**src/rtl/cic_pkg.sv**
```systemverilog
// Shared constants, encodings and helpers for the CIC layer sequencer.
//   DW       : pixel / result data width
//   AW       : result memory address width
//   IMG_LOG2 : log2 of the image side; pooled side is half of it
package cic_pkg;

    localparam int unsigned DW        = 20;
    localparam int unsigned AW        = 12;
    localparam int unsigned IMG_LOG2  = 6;
    localparam int unsigned POOL_LOG2 = IMG_LOG2 - 1;

    // Result-memory bank select driven on csel
    typedef enum logic [2:0] {
        NSEL = 3'd0,
        L0K0 = 3'd1,
        L0K1 = 3'd2,
        L1K0 = 3'd3,
        L1K1 = 3'd4,
        L2F  = 3'd5
    } csel_e;

    typedef enum logic [3:0] {
        S_IDLE,
        S_CONV_REQ,
        S_CONV_WAIT,
        S_WR_K0,
        S_WR_K1,
        S_RD0,
        S_RD1,
        S_RD2,
        S_RD3,
        S_CAP,
        S_WR_L1,
        S_WR_L2,
        S_DONE
    } state_e;

    // Layer-0 address of one pixel of the 2x2 pooling window at (r, c)
    function automatic logic [AW-1:0] pool_rd_addr(
        input logic [POOL_LOG2-1:0] r,
        input logic [POOL_LOG2-1:0] c,
        input logic                 dy,
        input logic                 dx
    );
        return AW'({r, dy, c, dx});
    endfunction

endpackage

```
**src/rtl/cic_layer_sched_if.sv**
```systemverilog
// Conv-engine handshake plus result-memory port of the CIC sequencer.
//   master : sequencer side (drives conv_start/coords, crd/cwr/addresses/data/csel)
//   slave  : conv engine + result memory side
interface cic_layer_sched_if;
    import cic_pkg::*;

    logic                conv_start;
    logic [IMG_LOG2-1:0] conv_x;
    logic [IMG_LOG2-1:0] conv_y;
    logic                conv_done;
    logic [DW-1:0]       conv_res0;
    logic [DW-1:0]       conv_res1;

    logic                crd;
    logic [AW-1:0]       caddr_rd;
    logic [DW-1:0]       cdata_rd;
    logic                cwr;
    logic [AW-1:0]       caddr_wr;
    logic [DW-1:0]       cdata_wr;
    logic [2:0]          csel;

    modport master (
        output conv_start, conv_x, conv_y,
        input  conv_done, conv_res0, conv_res1,
        output crd, caddr_rd,
        input  cdata_rd,
        output cwr, caddr_wr, cdata_wr, csel
    );

    modport slave (
        input  conv_start, conv_x, conv_y,
        output conv_done, conv_res0, conv_res1,
        input  crd, caddr_rd,
        output cdata_rd,
        input  cwr, caddr_wr, cdata_wr, csel
    );

endinterface

```
**src/rtl/cic_maxpool4.sv**
```systemverilog
// Serial unsigned max over a stream of words.
//   in_valid : in_data is a word of the current window
//   seed     : this word starts a new window (replaces the running max)
//   max_q    : registered running max
//   max_c    : running max including the word presented this cycle
module cic_maxpool4
    import cic_pkg::*;
(
    input  logic          clk,
    input  logic          rst_n,
    input  logic          in_valid,
    input  logic          seed,
    input  logic [DW-1:0] in_data,
    output logic [DW-1:0] max_q,
    output logic [DW-1:0] max_c
);

    logic [DW-1:0] max_d;

    // Strict greater-than: on a tie the earlier word is kept
    always_comb begin
        max_d = max_q;
        if (in_valid) begin
            if (seed || (in_data > max_q)) begin
                max_d = in_data;
            end
        end
    end

    assign max_c = max_d;

    always_ff @(posedge clk or negedge rst_n) begin
        if (!rst_n) begin
            max_q <= '0;
        end else begin
            max_q <= max_d;
        end
    end

endmodule

```
**src/rtl/cic_layer_sched.sv**
```systemverilog
// Frame sequencer for the CIC datapath over a 64x64 frame.
//   clk, reset : clock, async active-low reset
//   ready/busy : frame handshake (ready sampled only in IDLE)
//   bus        : conv-engine request/response and result-memory port
// Conv phase: per pixel request the conv engine, write both kernel results
// to layer 0. Pool phase: per 2x2 window and kernel read 4 words, write the
// max to layer 1 and to the interleaved flatten area in layer 2.
module cic_layer_sched
    import cic_pkg::*;
(
    input  logic              clk,
    input  logic              reset,
    input  logic              ready,
    output logic              busy,
    cic_layer_sched_if.master bus
);

    state_e                state_q, state_d;
    logic [IMG_LOG2-1:0]   x_q, x_d;
    logic [IMG_LOG2-1:0]   y_q, y_d;
    logic [POOL_LOG2-1:0]  r_q, r_d;
    logic [POOL_LOG2-1:0]  c_q, c_d;
    logic                  k_q, k_d;
    logic [DW-1:0]         res1_q, res1_d;

    logic                  busy_q, busy_d;
    logic                  conv_start_q, conv_start_d;
    logic                  crd_q, crd_d;
    logic [AW-1:0]         caddr_rd_q, caddr_rd_d;
    logic                  cwr_q, cwr_d;
    logic [AW-1:0]         caddr_wr_q, caddr_wr_d;
    logic [DW-1:0]         cdata_wr_q, cdata_wr_d;
    logic [2:0]            csel_q, csel_d;

    logic                  pool_valid;
    logic                  pool_seed;
    logic                  rd_dy;
    logic                  rd_dx;
    logic [DW-1:0]         pool_max_q;
    logic [DW-1:0]         pool_max_c;

    // Read data lags crd by one cycle, so window words arrive in RD1..CAP
    assign pool_valid = (state_q == S_RD1) || (state_q == S_RD2) ||
                        (state_q == S_RD3) || (state_q == S_CAP);
    assign pool_seed  = (state_q == S_RD1);

    cic_maxpool4 u_maxpool (
        .clk      (clk),
        .rst_n    (reset),
        .in_valid (pool_valid),
        .seed     (pool_seed),
        .in_data  (bus.cdata_rd),
        .max_q    (pool_max_q),
        .max_c    (pool_max_c)
    );

    // Next state and counters
    always_comb begin
        state_d = state_q;
        x_d     = x_q;
        y_d     = y_q;
        r_d     = r_q;
        c_d     = c_q;
        k_d     = k_q;
        res1_d  = res1_q;

        unique case (state_q)
            S_IDLE: begin
                if (ready) begin
                    x_d     = '0;
                    y_d     = '0;
                    state_d = S_CONV_REQ;
                end
            end
            S_CONV_REQ: begin
                state_d = S_CONV_WAIT;
            end
            S_CONV_WAIT: begin
                if (bus.conv_done) begin
                    res1_d  = bus.conv_res1;
                    state_d = S_WR_K0;
                end
            end
            S_WR_K0: begin
                state_d = S_WR_K1;
            end
            S_WR_K1: begin
                x_d     = IMG_LOG2'(x_q + 1);
                state_d = S_CONV_REQ;
                if (x_q == '1) begin
                    y_d = IMG_LOG2'(y_q + 1);
                    if (y_q == '1) begin
                        r_d     = '0;
                        c_d     = '0;
                        k_d     = 1'b0;
                        state_d = S_RD0;
                    end
                end
            end
            S_RD0:   state_d = S_RD1;
            S_RD1:   state_d = S_RD2;
            S_RD2:   state_d = S_RD3;
            S_RD3:   state_d = S_CAP;
            S_CAP:   state_d = S_WR_L1;
            S_WR_L1: state_d = S_WR_L2;
            S_WR_L2: begin
                state_d = S_RD0;
                if (!k_q) begin
                    k_d = 1'b1;
                end else begin
                    k_d = 1'b0;
                    c_d = POOL_LOG2'(c_q + 1);
                    if (c_q == '1) begin
                        r_d = POOL_LOG2'(r_q + 1);
                        if (r_q == '1) begin
                            state_d = S_DONE;
                        end
                    end
                end
            end
            S_DONE: begin
                state_d = S_IDLE;
            end
            default: begin
                state_d = S_IDLE;
            end
        endcase
    end

    assign rd_dy = (state_d == S_RD2) || (state_d == S_RD3);
    assign rd_dx = (state_d == S_RD1) || (state_d == S_RD3);

    // Registered outputs decoded from the state being entered
    always_comb begin
        busy_d       = !((state_d == S_IDLE) || (state_d == S_DONE));
        conv_start_d = 1'b0;
        crd_d        = 1'b0;
        caddr_rd_d   = caddr_rd_q;
        cwr_d        = 1'b0;
        caddr_wr_d   = caddr_wr_q;
        cdata_wr_d   = cdata_wr_q;
        csel_d       = NSEL;

        unique case (state_d)
            S_CONV_REQ: begin
                conv_start_d = 1'b1;
            end
            S_WR_K0: begin
                cwr_d      = 1'b1;
                csel_d     = L0K0;
                caddr_wr_d = AW'({y_d, x_d});
                cdata_wr_d = bus.conv_res0;
            end
            S_WR_K1: begin
                cwr_d      = 1'b1;
                csel_d     = L0K1;
                caddr_wr_d = AW'({y_d, x_d});
                cdata_wr_d = res1_q;
            end
            S_RD0, S_RD1, S_RD2, S_RD3: begin
                crd_d      = 1'b1;
                csel_d     = k_d ? L0K1 : L0K0;
                caddr_rd_d = pool_rd_addr(r_d, c_d, rd_dy, rd_dx);
            end
            S_WR_L1: begin
                // Last window word is on cdata_rd now; take the combined max
                cwr_d      = 1'b1;
                csel_d     = k_d ? L1K1 : L1K0;
                caddr_wr_d = AW'({r_d, c_d});
                cdata_wr_d = pool_max_c;
            end
            S_WR_L2: begin
                cwr_d      = 1'b1;
                csel_d     = L2F;
                caddr_wr_d = AW'({r_d, c_d, k_d});
                cdata_wr_d = pool_max_q;
            end
            default: begin
            end
        endcase
    end

    always_ff @(posedge clk or negedge reset) begin
        if (!reset) begin
            state_q      <= S_IDLE;
            x_q          <= '0;
            y_q          <= '0;
            r_q          <= '0;
            c_q          <= '0;
            k_q          <= 1'b0;
            res1_q       <= '0;
            busy_q       <= 1'b0;
            conv_start_q <= 1'b0;
            crd_q        <= 1'b0;
            caddr_rd_q   <= '0;
            cwr_q        <= 1'b0;
            caddr_wr_q   <= '0;
            cdata_wr_q   <= '0;
            csel_q       <= '0;
        end else begin
            state_q      <= state_d;
            x_q          <= x_d;
            y_q          <= y_d;
            r_q          <= r_d;
            c_q          <= c_d;
            k_q          <= k_d;
            res1_q       <= res1_d;
            busy_q       <= busy_d;
            conv_start_q <= conv_start_d;
            crd_q        <= crd_d;
            caddr_rd_q   <= caddr_rd_d;
            cwr_q        <= cwr_d;
            caddr_wr_q   <= caddr_wr_d;
            cdata_wr_q   <= cdata_wr_d;
            csel_q       <= csel_d;
        end
    end

    assign busy           = busy_q;
    assign bus.conv_start = conv_start_q;
    assign bus.conv_x     = x_q;
    assign bus.conv_y     = y_q;
    assign bus.crd        = crd_q;
    assign bus.caddr_rd   = caddr_rd_q;
    assign bus.cwr        = cwr_q;
    assign bus.caddr_wr   = caddr_wr_q;
    assign bus.cdata_wr   = cdata_wr_q;
    assign bus.csel       = csel_q;

endmodule

```
**src/flat_wrapper.sv**
```systemverilog
// flat-port wrapper written by rule: the top's interface ports become plain ports
module cic_layer_sched_flat import cic_pkg::*;
  (clk, reset, ready, busy, bus_conv_start, bus_conv_x, bus_conv_y, bus_conv_done, bus_conv_res0, bus_conv_res1, bus_crd, bus_caddr_rd, bus_cdata_rd, bus_cwr, bus_caddr_wr, bus_cdata_wr, bus_csel);
  cic_layer_sched_if bus_i ();
  input  logic clk;
  input  logic reset;
  input  logic ready;
  output logic busy;
  output wire logic [$bits(bus_i.conv_start)-1:0] bus_conv_start;
  output wire logic [$bits(bus_i.conv_x)-1:0] bus_conv_x;
  output wire logic [$bits(bus_i.conv_y)-1:0] bus_conv_y;
  input wire logic [$bits(bus_i.conv_done)-1:0] bus_conv_done;
  input wire logic [$bits(bus_i.conv_res0)-1:0] bus_conv_res0;
  input wire logic [$bits(bus_i.conv_res1)-1:0] bus_conv_res1;
  output wire logic [$bits(bus_i.crd)-1:0] bus_crd;
  output wire logic [$bits(bus_i.caddr_rd)-1:0] bus_caddr_rd;
  input wire logic [$bits(bus_i.cdata_rd)-1:0] bus_cdata_rd;
  output wire logic [$bits(bus_i.cwr)-1:0] bus_cwr;
  output wire logic [$bits(bus_i.caddr_wr)-1:0] bus_caddr_wr;
  output wire logic [$bits(bus_i.cdata_wr)-1:0] bus_cdata_wr;
  output wire logic [$bits(bus_i.csel)-1:0] bus_csel;
  assign bus_conv_start = bus_i.conv_start;
  assign bus_conv_x = bus_i.conv_x;
  assign bus_conv_y = bus_i.conv_y;
  assign bus_i.conv_done = bus_conv_done;
  assign bus_i.conv_res0 = bus_conv_res0;
  assign bus_i.conv_res1 = bus_conv_res1;
  assign bus_crd = bus_i.crd;
  assign bus_caddr_rd = bus_i.caddr_rd;
  assign bus_i.cdata_rd = bus_cdata_rd;
  assign bus_cwr = bus_i.cwr;
  assign bus_caddr_wr = bus_i.caddr_wr;
  assign bus_cdata_wr = bus_i.cdata_wr;
  assign bus_csel = bus_i.csel;
  cic_layer_sched u_core (.clk(clk), .reset(reset), .ready(ready), .busy(busy), .bus(bus_i));
endmodule
```
**config.mk**
```make
export PLATFORM = ihp-sg13g2
export DESIGN_NAME = cic_layer_sched_flat
export DESIGN_NICKNAME = d
export VERILOG_FILES = /design/src/rtl/cic_pkg.sv /design/src/rtl/cic_layer_sched_if.sv /design/src/rtl/cic_maxpool4.sv /design/src/rtl/cic_layer_sched.sv /design/src/flat_wrapper.sv
export SDC_FILE = /design/constraint.sdc
export NUM_CORES = 1
export LEC_CHECK = 0
export ABC_AREA = 1
export BUFFER_PORTS_ARGS = -buffer_cell sg13g2_buf_2
export CAP_MARGIN = 20
export CORE_ASPECT_RATIO = 1.2
export CORE_MARGIN = 24
export CORE_UTILIZATION = 40
export DETAILED_ROUTE_END_ITERATION = 10
export PLACE_DENSITY_LB_ADDON = 0.2
export SKIP_LAST_GASP = 1
export SYNTH_ARGS = -nofsm -noshare
export SYNTH_HDL_FRONTEND = slang
export SYNTH_SLANG_ARGS = --single-unit
```
**constraint.sdc**
```tcl
create_clock -name clk -period 1.98 [get_ports clk]
set_clock_uncertainty 0.2 [all_clocks]
set_input_delay 0.396 -clock clk [delete_from_list [all_inputs] [get_ports clk]]
set_output_delay 0.396 -clock clk [all_outputs]
set_load 0.02 [all_outputs]
```
After elaboration in Yosys (flattened, before gate mapping)
Index checks and enable logic that the tools add are counted.
- divide/modulo/power cells: 0
- reduce and logical (&&, ||, !) cells: 16
- $add $sub $neg: 4
- shift-type cells: 0
- bitwise logic cells: 0
- $lt $le $gt $ge: 1
- multipliers: 0
- equality and inequality tests: 25
- mux-type cells: 36
- operators by type and width (operator ; number):
    case mux 20 bit (4 select lines) ; 1
    case mux 4 bit (12 select lines) ; 1
    2-to-1 mux 20 bit ; 2
    case mux 12 bit (3 select lines) ; 1
    2-to-1 mux 5 bit ; 7
    equality test 4 x 3 -> 1 bit, second input constant ; 8
    equality test 4 bit, second input constant ; 8
    2-to-1 mux 4 bit ; 6
    case mux 6 bit (2 select lines) ; 2
    greater-than comparator 20 bit ; 1
    case mux 5 bit (2 select lines) ; 2
    2-to-1 mux 6 bit ; 3
    case mux 3 bit (5 select lines) ; 1
    adder 6 x 1 -> 6 bit, second input constant ; 2
    equality test 4 x 2 -> 1 bit, second input constant ; 3
    equality test 6 bit, second input constant ; 2
    adder 5 x 1 -> 5 bit, second input constant ; 2
    equality test 5 bit, second input constant ; 2
    equality test 4 x 1 -> 1 bit, second input constant ; 2
    logical NOT 4 bit ; 2
    OR reduction 4 bit ; 2
    logical OR 1 bit ; 7
    2-to-1 mux 1 bit ; 6
    2-to-1 mux 3 bit ; 2
    7 further kinds ; 7
- memories kept: 0
- register bits: 118
- latch bits: 0
- memory bits (writable): 0
- output and inout port bits: 63
- ROM bits: 0

Longest topological paths before layout
Gate-level depths: netlist of the first run.
- depth in word-level cells: 8
- gate-level depth with buffers: 16

Hierarchy
From an unflattened synthesis of the first run, not the netlist that was laid out.
- cells, all modules: 712
- area total of the unflattened synthesis: 11309.9 um2
- modules (own cells, without submodules) (module ; instances ; cells each ; area each (um2)):
    cic_layer_sched ; 1 ; 508 ; 8604.6
    cic_maxpool4 ; 1 ; 204 ; 2705.2

Worst setup path after synthesis of the first run
Ideal clock, no wire load.
- path type: flip-flop to flip-flop
- start point: reg u_core.x_q[0] (netlist: u_core.bus.conv_x[0])
- end point: reg u_core.caddr_rd_q[7] (netlist: u_core.bus.caddr_rd[7])
- path slack: 203 ps
- setup time: 126 ps
- arrival time: 1451 ps
- cell stages (with the launch flop): 12
- cells stage by stage: dfrbpq_1 nand2_1 nor3_2 nand4_1 nor3_2 nand3_1 nand2_2 nand4_1 nand2_2 buf_8 nand2_2 o21ai_1
- longest elaborated chain between the ends: 5
- RTL lines (what ; line ; source):
    from (decl) ; cic_layer_sched.sv:19 ; logic [IMG_LOG2-1:0] x_q, x_d;
    from (signal assigned) ; cic_layer_sched.sv:186 ; x_q <= '0;
    from (signal assigned) ; cic_layer_sched.sv:202 ; x_q <= x_d;
    equality test 6 bit * ; cic_layer_sched.sv:90 ; if (x_q == '1) begin
    2-to-1 mux 4 bit * ; cic_layer_sched.sv:90 ;
    case mux 4 bit (12 select lines) * ; cic_layer_sched.sv:67 ; unique case (state_q)
    net u_core.state_d[2] ; cic_layer_sched.sv:18 ; state_e state_q, state_d;
    equality test 4 x 3 -> 1 bit / equality test 4 bit (equally long branches) ; cic_layer_sched.sv:144 ; unique case (state_d)
    OR reduction 4 bit * ; cic_layer_sched.sv:144 ;
    to (signal assigned) ; cic_layer_sched.sv:211 ; caddr_rd_q <= caddr_rd_d;
    to (decl) ; cic_layer_sched.sv:29 ; logic [AW-1:0] caddr_rd_q, caddr_rd_d;
Mark *: on every way through the listed nets, which the timed path passes. The rest lies on a longest branch.
A chain may end at the register's enable or synchronous reset.

Worst setup path in the final report of the first run
- start point: reg u_core.state_q[2]
- end point: reg u_core.caddr_rd_q[1] (netlist: u_core.bus.caddr_rd[1])
- longest elaborated chain between the ends: 4
- RTL lines (what ; line ; source):
    from (decl) ; cic_layer_sched.sv:18 ;
    from (signal assigned) ; cic_layer_sched.sv:201 ; state_q <= state_d;
    equality test 4 bit (tied with other cells) ; cic_layer_sched.sv:67 ;
    case mux 4 bit (12 select lines) * ; cic_layer_sched.sv:67 ;
    net u_core.state_d[2] ; cic_layer_sched.sv:18 ;
    equality test 4 x 3 -> 1 bit / equality test 4 bit (equally long branches) ; cic_layer_sched.sv:144 ;
    OR reduction 4 bit * ; cic_layer_sched.sv:144 ;
Marked as above.

==> flow_metrics.tcl, run 1 <==
set metrics [dict create \
    yosysUniqueCellTypes 26 \
    syn_area_mm2 0.0112 \
    clkSlewWorstSetupHoldPaths_ps 20 \
    worstMarginPinSlew_ps 305 \
    synthMuxAreaShare_pct 3.23 \
    place.gp.congestion 0.529 \
    n_antenna_cell 0 \
    grt_max_degree 17 \
    antenna_found_initial 0 \
    combPwrFrac_pct 27.1 \
    slew_violations 0 \
    fp.dieH_um 232 \
    power_mw 11.1 \
    portBuffers 126 \
    p_seq_share_pct 42.8 \
    synth_seq_cells 118 \
    synth_comb_area_leader "simple AND/OR/NAND/NOR gates" \
    cts_tree "built" \
    whs_ps 21.2 \
    syn_nets 835 \
    area_growth_pct 29.2 \
    required_ps 2020 \
    grtUsageTotal_pct 7.50 \
    route.detailed.drc 0 \
    mostFrequentLayoutCell "nand2_1" \
    yosys.area.top_type "dfrbpq_1" \
    min_path_type "in2reg" \
    critPathLaunchType "flop" \
    cts_made_buffers 49 \
    violations "fanout limit" \
    worstPathMaxFanout 7 \
    fmax_mhz 546 \
    cts_sinks 118 \
    syn-instance-count 771 \
    critical_path.endpoint_type "flop" \
    min_from "bus_conv_res1[10]" \
    synth-xor-area-share_pct 0.517 \
    start_util_pct 41.4 \
    route.vias.total 5705 \
    htree_levels 5 \
    setup.worst_path.start "u_core.state_q[2]" \
    period_needed_ps 1830 \
    drt_first_iter_violations 267 \
    drtPass1Iterations 4 \
    placedCellCount 958 \
    ant_nets 0 \
    whs_path_depth 2 \
    p_per_area_mw_per_mm2 766 \
    num_io_pins 127 \
    fin_crit_sh_pct 92.4 \
    critical_path_class "reg2reg" \
    ys_seq_area_share_pct 51.5 \
    p_sw_share_pct 27.7 \
    insertion_delay_ps 370 \
    intPower_mw 8.03 \
    grt_pass1_wl_um 39500 \
    ys_warn_count 1 \
    drt-total-wl_um 25800 \
    avgRoutedWirePerCell_um 25.2 \
    via_per_inst 5.57 \
    final_cells 1025 \
    power_leakage_nw 878 \
    synth_top_area_share_pct 51.5 \
    tap_cells 0 \
    arrival_ps 1870 \
    nets 1081 \
    drive_above_1_share_pct 21.3 \
    maxSlewHeadroom_pct 87.8 \
    std_cell_rows 47 \
    p_clk_share_pct 30.2 \
    synth_area_per_cell_um2 14.6 \
    drv_fanout 1 \
    layout_common_cells "nand2_1 (160), buf_2 (137), dfrbpq_1 (118), inv_1 (106), buf_1 (81)" \
    synth_area_leaders "dfrbpq_1 (51%), nand2_1 (10%), a21oi_1 (5.5%), nand3_1 (5.2%), nor2_1 (4.8%)" \
    power_switching_mw 3.08 \
    nFillCells 1577 \
    synthSimpleGateAreaFrac_pct 26.8 \
    dieArea_mm2 0.0465 \
    setup_viol 0 \
    status "finished with violations" \
    grt-ovfl-total 0 \
    clk_path_buf_depth 3 \
    synth_compound_area_share_pct 10.8 \
    placeableCoreArea_mm2 0.0271 \
    r2r_start "u_core.state_q[2]" \
    ff2ff_path_depth 13 \
    grt_pass1_vias 5873 \
    irDropWorstVdd_v 0.0367 \
    finalHoldViolCount 0 \
    die_w_um 201 \
    root_buffer "buf_8" \
    maxCapViolCount 0 \
    hpwlAfterDp_um 20800 \
]
cell usage after synthesis, drive strengths merged:
cell,number
nand3b,1
nor4,1
nand4,2
nand2b,2
xor2,3
inv,100
mux2,20
nand2,178
buf,30
nor2b,9
nor3,15
and2,24
nand3,64
a21oi,68
a21o,1
a22oi,27
dfrbpq,118
o21ai,32
xnor2,1
nor2,75
sequential cells by signal, summed over array words and instances (netlist names), 3 cells and up:
name / flops
u_core.bus.caddr_rd: 12
u_core.bus.caddr_wr: 12
u_core.bus.cdata_wr: 20
u_core.bus.conv_x: 6
u_core.bus.conv_y: 6
u_core.bus.csel: 3
u_core.c_q: 5
u_core.r_q: 5
u_core.res1_q: 20
u_core.state_q: 4
u_core.u_maxpool.max_q: 20
cell type report:
class | count | area, um2 | share of cell area (%)
Clock buffer | 49 | 1500 | 10.4
Clock inverter | 10 | 54.4 | 0.375
Inverter | 100 | 559 | 3.85
Multi-Input combinational cell | 523 | 4650 | 32.1
Sequential cell | 118 | 5780 | 39.8
Timing Repair Buffer | 225 | 1960 | 13.5
worst max-delay path: stages (launching register included):
cell      delay, ps
dfrbpq_1        230
nand2_2         120
nor2_2           90
nand4_1         150
nor3_2          110
nand3_1         110
buf_1           100
nand2_2          40
nand4_1         160
nand2_2          70
buf_8            90
buf_2           110
nand2_1          60
o21ai_1          50
path summary, 6_finish.rpt:
path / endpoint / slack [ps]
worst min register to register: u_core.bus.caddr_rd[4] / 90
worst max register to register: u_core.bus.caddr_rd[1] / 150
min in group asynchronous: u_core.state_q[1] / 260
max in group asynchronous: u_core.res1_q[11] / 940
worst max-delay path: u_core.bus.caddr_rd[1] / 150
worst min-delay path: u_core.res1_q[10] / 20
metrics by stage:
stage	TNS [ps]	area [um2]	setup WS [ps]	util (%)
global route	-111	14500	-24.1	53.5
global placement	0	12800	11.2	47.3
detailed placement	-364	12800	-43.8	47.3
floorplan	0	11200	203	-
finish	0	14500	150	53.5
CTS	0	14400	53.3	53.1
power by group through the flow:
stage                     sequential (mW)  combinational, mW  clock (mW)
after global placement               4.79               2.95           0
after floorplan                      4.89               1.75           0
after global routing                 4.82               3.39        3.52
final                                4.75               3.01        3.35
after detailed placement             4.78               2.99           0
after CTS                            4.76               3.00        3.38
cells by family after synthesis:
logic type,count (synthesis)
flip-flops,118
buffers and inverters,130
XOR/XNOR,4
AND/OR/NAND/NOR,371
multiplexers,20
AO/OA/AOI/OAI,128
layer usage:
layer / global-route usage (%) / up-vias / wire, um
Metal1: - / 3100 / -
Metal2: 19.0 / 2520 / 14100
Metal3: 11.7 / 83 / 11200
Metal4: 0 / 2 / 489
Metal5: 0 / - / 12
what timing repair did:
item                       4_1_cts  5_1_grt
setup endpoints to repair        0       42
hold endpoints to repair         1        2
hold buffers                     1        2
setup buffers                    0        5
resized for setup                0        4
Power figures use the tool's default switching activity.
==> inputs of run 2 (changes only) <==
PLACE_DENSITY_LB_ADDON = unset   (was 0.2)
==> flow_metrics.tcl, run 2 (same netlist as run 1, synthesis figures left out) <==
set metrics [dict create \
    status "finished with violations" \
    violations "fanout limit" \
    slew_violations 0 \
    combPwrFrac_pct 27.1 \
    fmax_mhz 535 \
    via_per_inst 5.66 \
    maxSlewHeadroom_pct 86.4 \
    drt-total-wl_um 26400 \
    tap_cells 0 \
    clk_path_buf_depth 3 \
    drtPass1Iterations 5 \
    worstPathMaxFanout 8 \
    p_clk_share_pct 30.2 \
    finalHoldViolCount 0 \
    cts_made_buffers 49 \
    whs_ps 24.7 \
    p_per_area_mw_per_mm2 762 \
    cp_slowest_stage_delay_ps 200 \
    crit_chain "nand3_1 -> nor3_2 -> nand2_1 -> nor2_1 -> nand2_2 -> nor2_1 -> nand2_1 -> nand2_1 -> nand2_2 -> nand4_1 -> nand2_2 -> buf_2 -> o21ai_1" \
    r2r_start "u_core.k_q" \
    fp.dieH_um 232 \
    placeableCoreArea_mm2 0.0271 \
    start_util_pct 41.4 \
    avgRoutedWirePerCell_um 25.9 \
    p_sw_share_pct 27.8 \
    clkSlewWorstSetupHoldPaths_ps 30 \
    layout_common_cells "nand2_1 (158), buf_2 (136), dfrbpq_1 (118), inv_1 (106), nor2_1 (73)" \
    die_w_um 201 \
    htree_levels 5 \
    grt_max_degree 17 \
    nets 1078 \
    place.gp.congestion 0.532 \
    power_leakage_nw 873 \
    required_ps 2020 \
    cts_sinks 118 \
    grtUsageTotal_pct 7.50 \
    setup_viol 0 \
    metal4_length_um 663 \
    ant_nets 0 \
    critical_path_class "reg2reg" \
    grt_pass1_wl_um 39400 \
    area_growth_pct 30.1 \
    std_cell_rows 47 \
    power_switching_mw 3.10 \
    nFillCells 1568 \
    ff2ff_path_depth 13 \
    drv_fanout 1 \
    route.vias.total 5788 \
    antenna_found_initial 0 \
    worstMarginPinSlew_ps 342 \
    grt-ovfl-total 0 \
    min_path_type "in2reg" \
    intPower_mw 8.03 \
    insertion_delay_ps 370 \
    dieArea_mm2 0.0465 \
    route.detailed.drc 0 \
    arrival_ps 1910 \
    irDropWorstVdd_v 0.0146 \
    fin_crit_sh_pct 94.4 \
    power_mw 11.1 \
    period_needed_ps 1870 \
    hpwlAfterDp_um 20500 \
    timing.reg2reg.setup_slack_ps 110 \
    finalSetupTns_ps 0 \
    n_antenna_cell 0 \
    min_from "bus_conv_res1[10]" \
    min_to "u_core.res1_q[10]" \
    wl_metal3_um 11800 \
    p_seq_share_pct 42.7 \
    portBuffers 126 \
    drive_above_1_share_pct 21.6 \
    cp_slowest_cell "dfrbpq_1" \
    mostFrequentLayoutCell "nand2_1" \
    r2r-end "u_core.bus.caddr_rd[4]" \
    root_buffer "buf_8" \
    maxCapViolCount 0 \
    cts_tree "built" \
    whs_path_depth 2 \
    drt_first_iter_violations 258 \
    critPathLaunchType "flop" \
    num_io_pins 127 \
    critical_path.endpoint_type "flop" \
    wl_metal2_um 13900 \
    grt_pass1_vias 5872 \
]
[run 2: cell types whose count changed in the layout (fill, tap and decap cells not counted)]
| cell | delta |
|---|---|
| buf_8 | +2 |
| dlygate4sd3_1 | +9 |
| nand2_1 | -2 |
| buf_2 | -1 |
| buf_1 | -13 |
| nand2_2 | +2 |
[run 2: through the flow]
step,std cells,setup slack [ps],util [%],cell area [um2]
finish,1022,110,53.9,14600
global route,1022,-30.7,53.9,14600
CTS,1008,28.7,53.1,14400
detailed placement,946,5.77,47.1,12800
global placement,946,44.7,47.1,12800
floorplan,771,203,-,11200
[run 2: worst max path at each step]
stage	startpoint	end	slack, ps	depth (start not counted)
2_1_floorplan	u_core.bus.conv_x[0]	u_core.bus.caddr_rd[7]	200	11
5_1_grt	u_core.c_q[0]	u_core.bus.caddr_rd[4]	-30	13
4_1_cts	u_core.k_q	u_core.bus.caddr_rd[11]	30	13
3_3_place_gp	bus_cdata_rd[18]	u_core.bus.cdata_wr[7]	40	14
6_report	u_core.k_q	u_core.bus.caddr_rd[4]	110	13
3_5_place_dp	bus_cdata_rd[18]	u_core.bus.cdata_wr[4]	6	14
[run 2: per-layer routing]
| metal | vias to the layer above | share of wire [%] | track usage [%] |
|---|---|---|---|
| Metal3 | 116 | 45 | 12.2 |
| Metal2 | 2582 | 53 | 18.3 |
| Metal4 | 0 | 2.5 | 0.0651 |
| Metal1 | 3090 | - | - |
| Metal5 | - | 0 | 0 |
[run 2: cell type report]
cell class	instances	area [um2]	share of cell area (%)
clock buffers	49	1500	10.3
clock inverters	10	54.4	0.373
inverters	100	559	3.83
flip-flops and latches	118	5780	39.6
repair buffers	222	2050	14.0
multi-input cells	523	4660	31.9
[run 2: power groups by stage]
| stage | combinational [mW] | clock [mW] | sequential (mW) |
|---|---|---|---|
| 2_1_floorplan | 1.75 | 0 | 4.89 |
| 3_3_place_gp | 2.95 | 0 | 4.78 |
| 3_5_place_dp | 3.00 | 0 | 4.77 |
| 4_1_cts | 3.02 | 3.38 | 4.76 |
| 5_1_grt | 3.39 | 3.51 | 4.82 |
| 6_report | 3.02 | 3.36 | 4.75 |
[run 2: what timing repair did]
item,CTS,global route
resized for setup,0,7
hold buffers,3,9
setup buffers,0,5
endpoints found under the hold margin,3,9
setup endpoints to repair,0,19
[run 2: critical path, delay by kind of cell (launching register included)]
kind,cells,cell delay [ps]
AO/OA/AOI/OAI,1,90
buffers and inverters,1,140
flip-flops,1,200
AND/OR/NAND/NOR,11,1100
==> inputs of run 3 (changes only) <==
SETUP_SLACK_MARGIN = 0.15   (was unset)
TNS_END_PERCENT = 20   (was unset)
clock period = 2 ns   (was 1.98 ns; I/O delays follow)
==> flow_metrics.tcl, run 3 (same netlist as run 1, synthesis figures left out) <==
set metrics [dict create \
    status "finished with violations" \
    violations "fanout limit" \
    layout_common_cells "nand2_1 (157), buf_2 (133), dfrbpq_1 (116), inv_1 (106), buf_1 (83)" \
    ff2ff_path_depth 15 \
    critical_path.endpoint_type "flop" \
    finalSetupTns_ps 0 \
    nets 1093 \
    num_io_pins 127 \
    min_path_type "in2reg" \
    die_w_um 201 \
    power_leakage_nw 869 \
    setup_viol 0 \
    grt-ovfl-total 0 \
    htree_levels 5 \
    place_ws_ps 40.1 \
    setup.worst_path.start "u_core.c_q[0]" \
    grt_max_degree 17 \
    placeableCoreArea_mm2 0.0271 \
    r2r_start "u_core.c_q[0]" \
    required_ps 2030 \
    fin_ws_ps 230 \
    arrival_ps 1800 \
    use_metal2_pct 18.5 \
    cts_sinks 118 \
    antenna_found_initial 0 \
    drt_first_iter_violations 298 \
    tap_cells 0 \
    finalHoldViolCount 0 \
    use_metal3_pct 12.5 \
    clk_path_buf_depth 3 \
    busiest_layer "Metal2" \
    rsz0062_at_grt "yes" \
    dieArea_mm2 0.0465 \
    worstMarginPinSlew_ps 320 \
    n_antenna_cell 0 \
    grtUsageTotal_pct 7.66 \
    clkSlewWorstSetupHoldPaths_ps 30 \
    globalRoutemetal4Util_pct 0.242 \
    grt_pass1_vias 5939 \
    start_util_pct 41.4 \
    route.detailed.drc 0 \
    whs_path_depth 2 \
    insertion_delay_ps 370 \
    worstPathMaxFanout 7 \
    avgRoutedWirePerCell_um 25.7 \
    drive_above_1_share_pct 21.9 \
    min_from "bus_conv_res1[10]" \
    p_per_area_mw_per_mm2 752 \
    grt_pass1_wl_um 40200 \
    root_buffer "buf_8" \
    portBuffers 126 \
    area_growth_pct 31.6 \
    ant_nets 0 \
    maxCapViolCount 0 \
    period_needed_ps 1770 \
    route.vias.total 5794 \
    place.gp.congestion 0.520 \
    fin_crit_sh_pct 88.5 \
    fmax_mhz 565 \
    drtPass1Iterations 4 \
    drv_fanout 1 \
    slew_violations 0 \
    fp.dieH_um 232 \
    nFillCells 1538 \
    maxSlewHeadroom_pct 87.2 \
    irDropWorstVdd_v 0.0136 \
    std_cell_rows 47 \
    cts_tree "built" \
    critical_path_class "reg2reg" \
    hpwlAfterDp_um 20900 \
    mostFrequentLayoutCell "nand2_1" \
    cts_made_buffers 49 \
    drt-total-wl_um 26700 \
    critPathLaunchType "flop" \
    via_per_inst 5.59 \
]
run 3: critical path, cell delays in order, from the launching register on:
cell	delay [ps]
dfrbpq_1	210
nand3_1	130
nor3_2	140
nand2_2	80
nor2_2	80
nand2_2	90
nor2_2	70
nand2_1	60
nand2_1	50
nand2_1	80
nand4_1	90
nand2_2	70
buf_8	100
buf_1	70
nand2_1	30
nand2_1	70
run 3: repair_timing:
item                                   CTS  global route
resized for setup                        0            22
hold buffers                             6             8
endpoints found under the hold margin    6             8
pin swaps                                2             7
setup endpoints to repair               12            44
setup buffers                            3             9
run 3: final cells by class:
class | count | area (um2) | share of cell area [%]
clock inverters | 10 | 54.4 | 0.368
clock buffers | 49 | 1500 | 10.2
multi-input cells | 523 | 4680 | 31.7
repair buffers | 237 | 2190 | 14.8
inverters | 100 | 559 | 3.78
flip-flops and latches | 118 | 5780 | 39.1
run 3: power by group:
part           total, mW  internal [mW]  switching, mW
logic               3.07           1.25           1.82
registers           4.72           4.38          0.345
clock network       3.33           2.38          0.943
total               11.1           8.01           3.10
run 3: path summary, 6_finish.rpt:
| check | slack, ps | end |
|---|---|---|
| worst max-delay path | 230 | u_core.bus.csel[0] |
| worst min-delay path | 30 | u_core.res1_q[10] |
| worst max register to register | 230 | u_core.bus.csel[0] |
| worst min register to register | 90 | u_core.bus.caddr_rd[4] |
| max in group asynchronous | 920 | u_core.u_maxpool.max_q[7] |
| min in group asynchronous | 130 | u_core.u_maxpool.max_q[0] |
run 3: metrics by stage:
step	area [um2]	total power, mW	hold slack, ps	util [%]	instances
6_report	14800	11.1	29.7	54.5	1037
5_1_grt	14800	11.7	0.179	54.5	1037
4_1_cts	14500	11.0	3.85	53.4	1020
3_5_place_dp	12800	7.68	89.9	47.2	952
3_3_place_gp	12800	7.62	89.2	47.2	952
2_1_floorplan	11200	6.58	91.0	-	771
run 3: layer usage:
layer	share of wire, %	vias to the layer above	routed length, um
Metal5	0.19	-	52
Metal4	2.9	4	762
Metal3	44	131	11900
Metal2	53	2536	14000
Metal1	-	3123	-
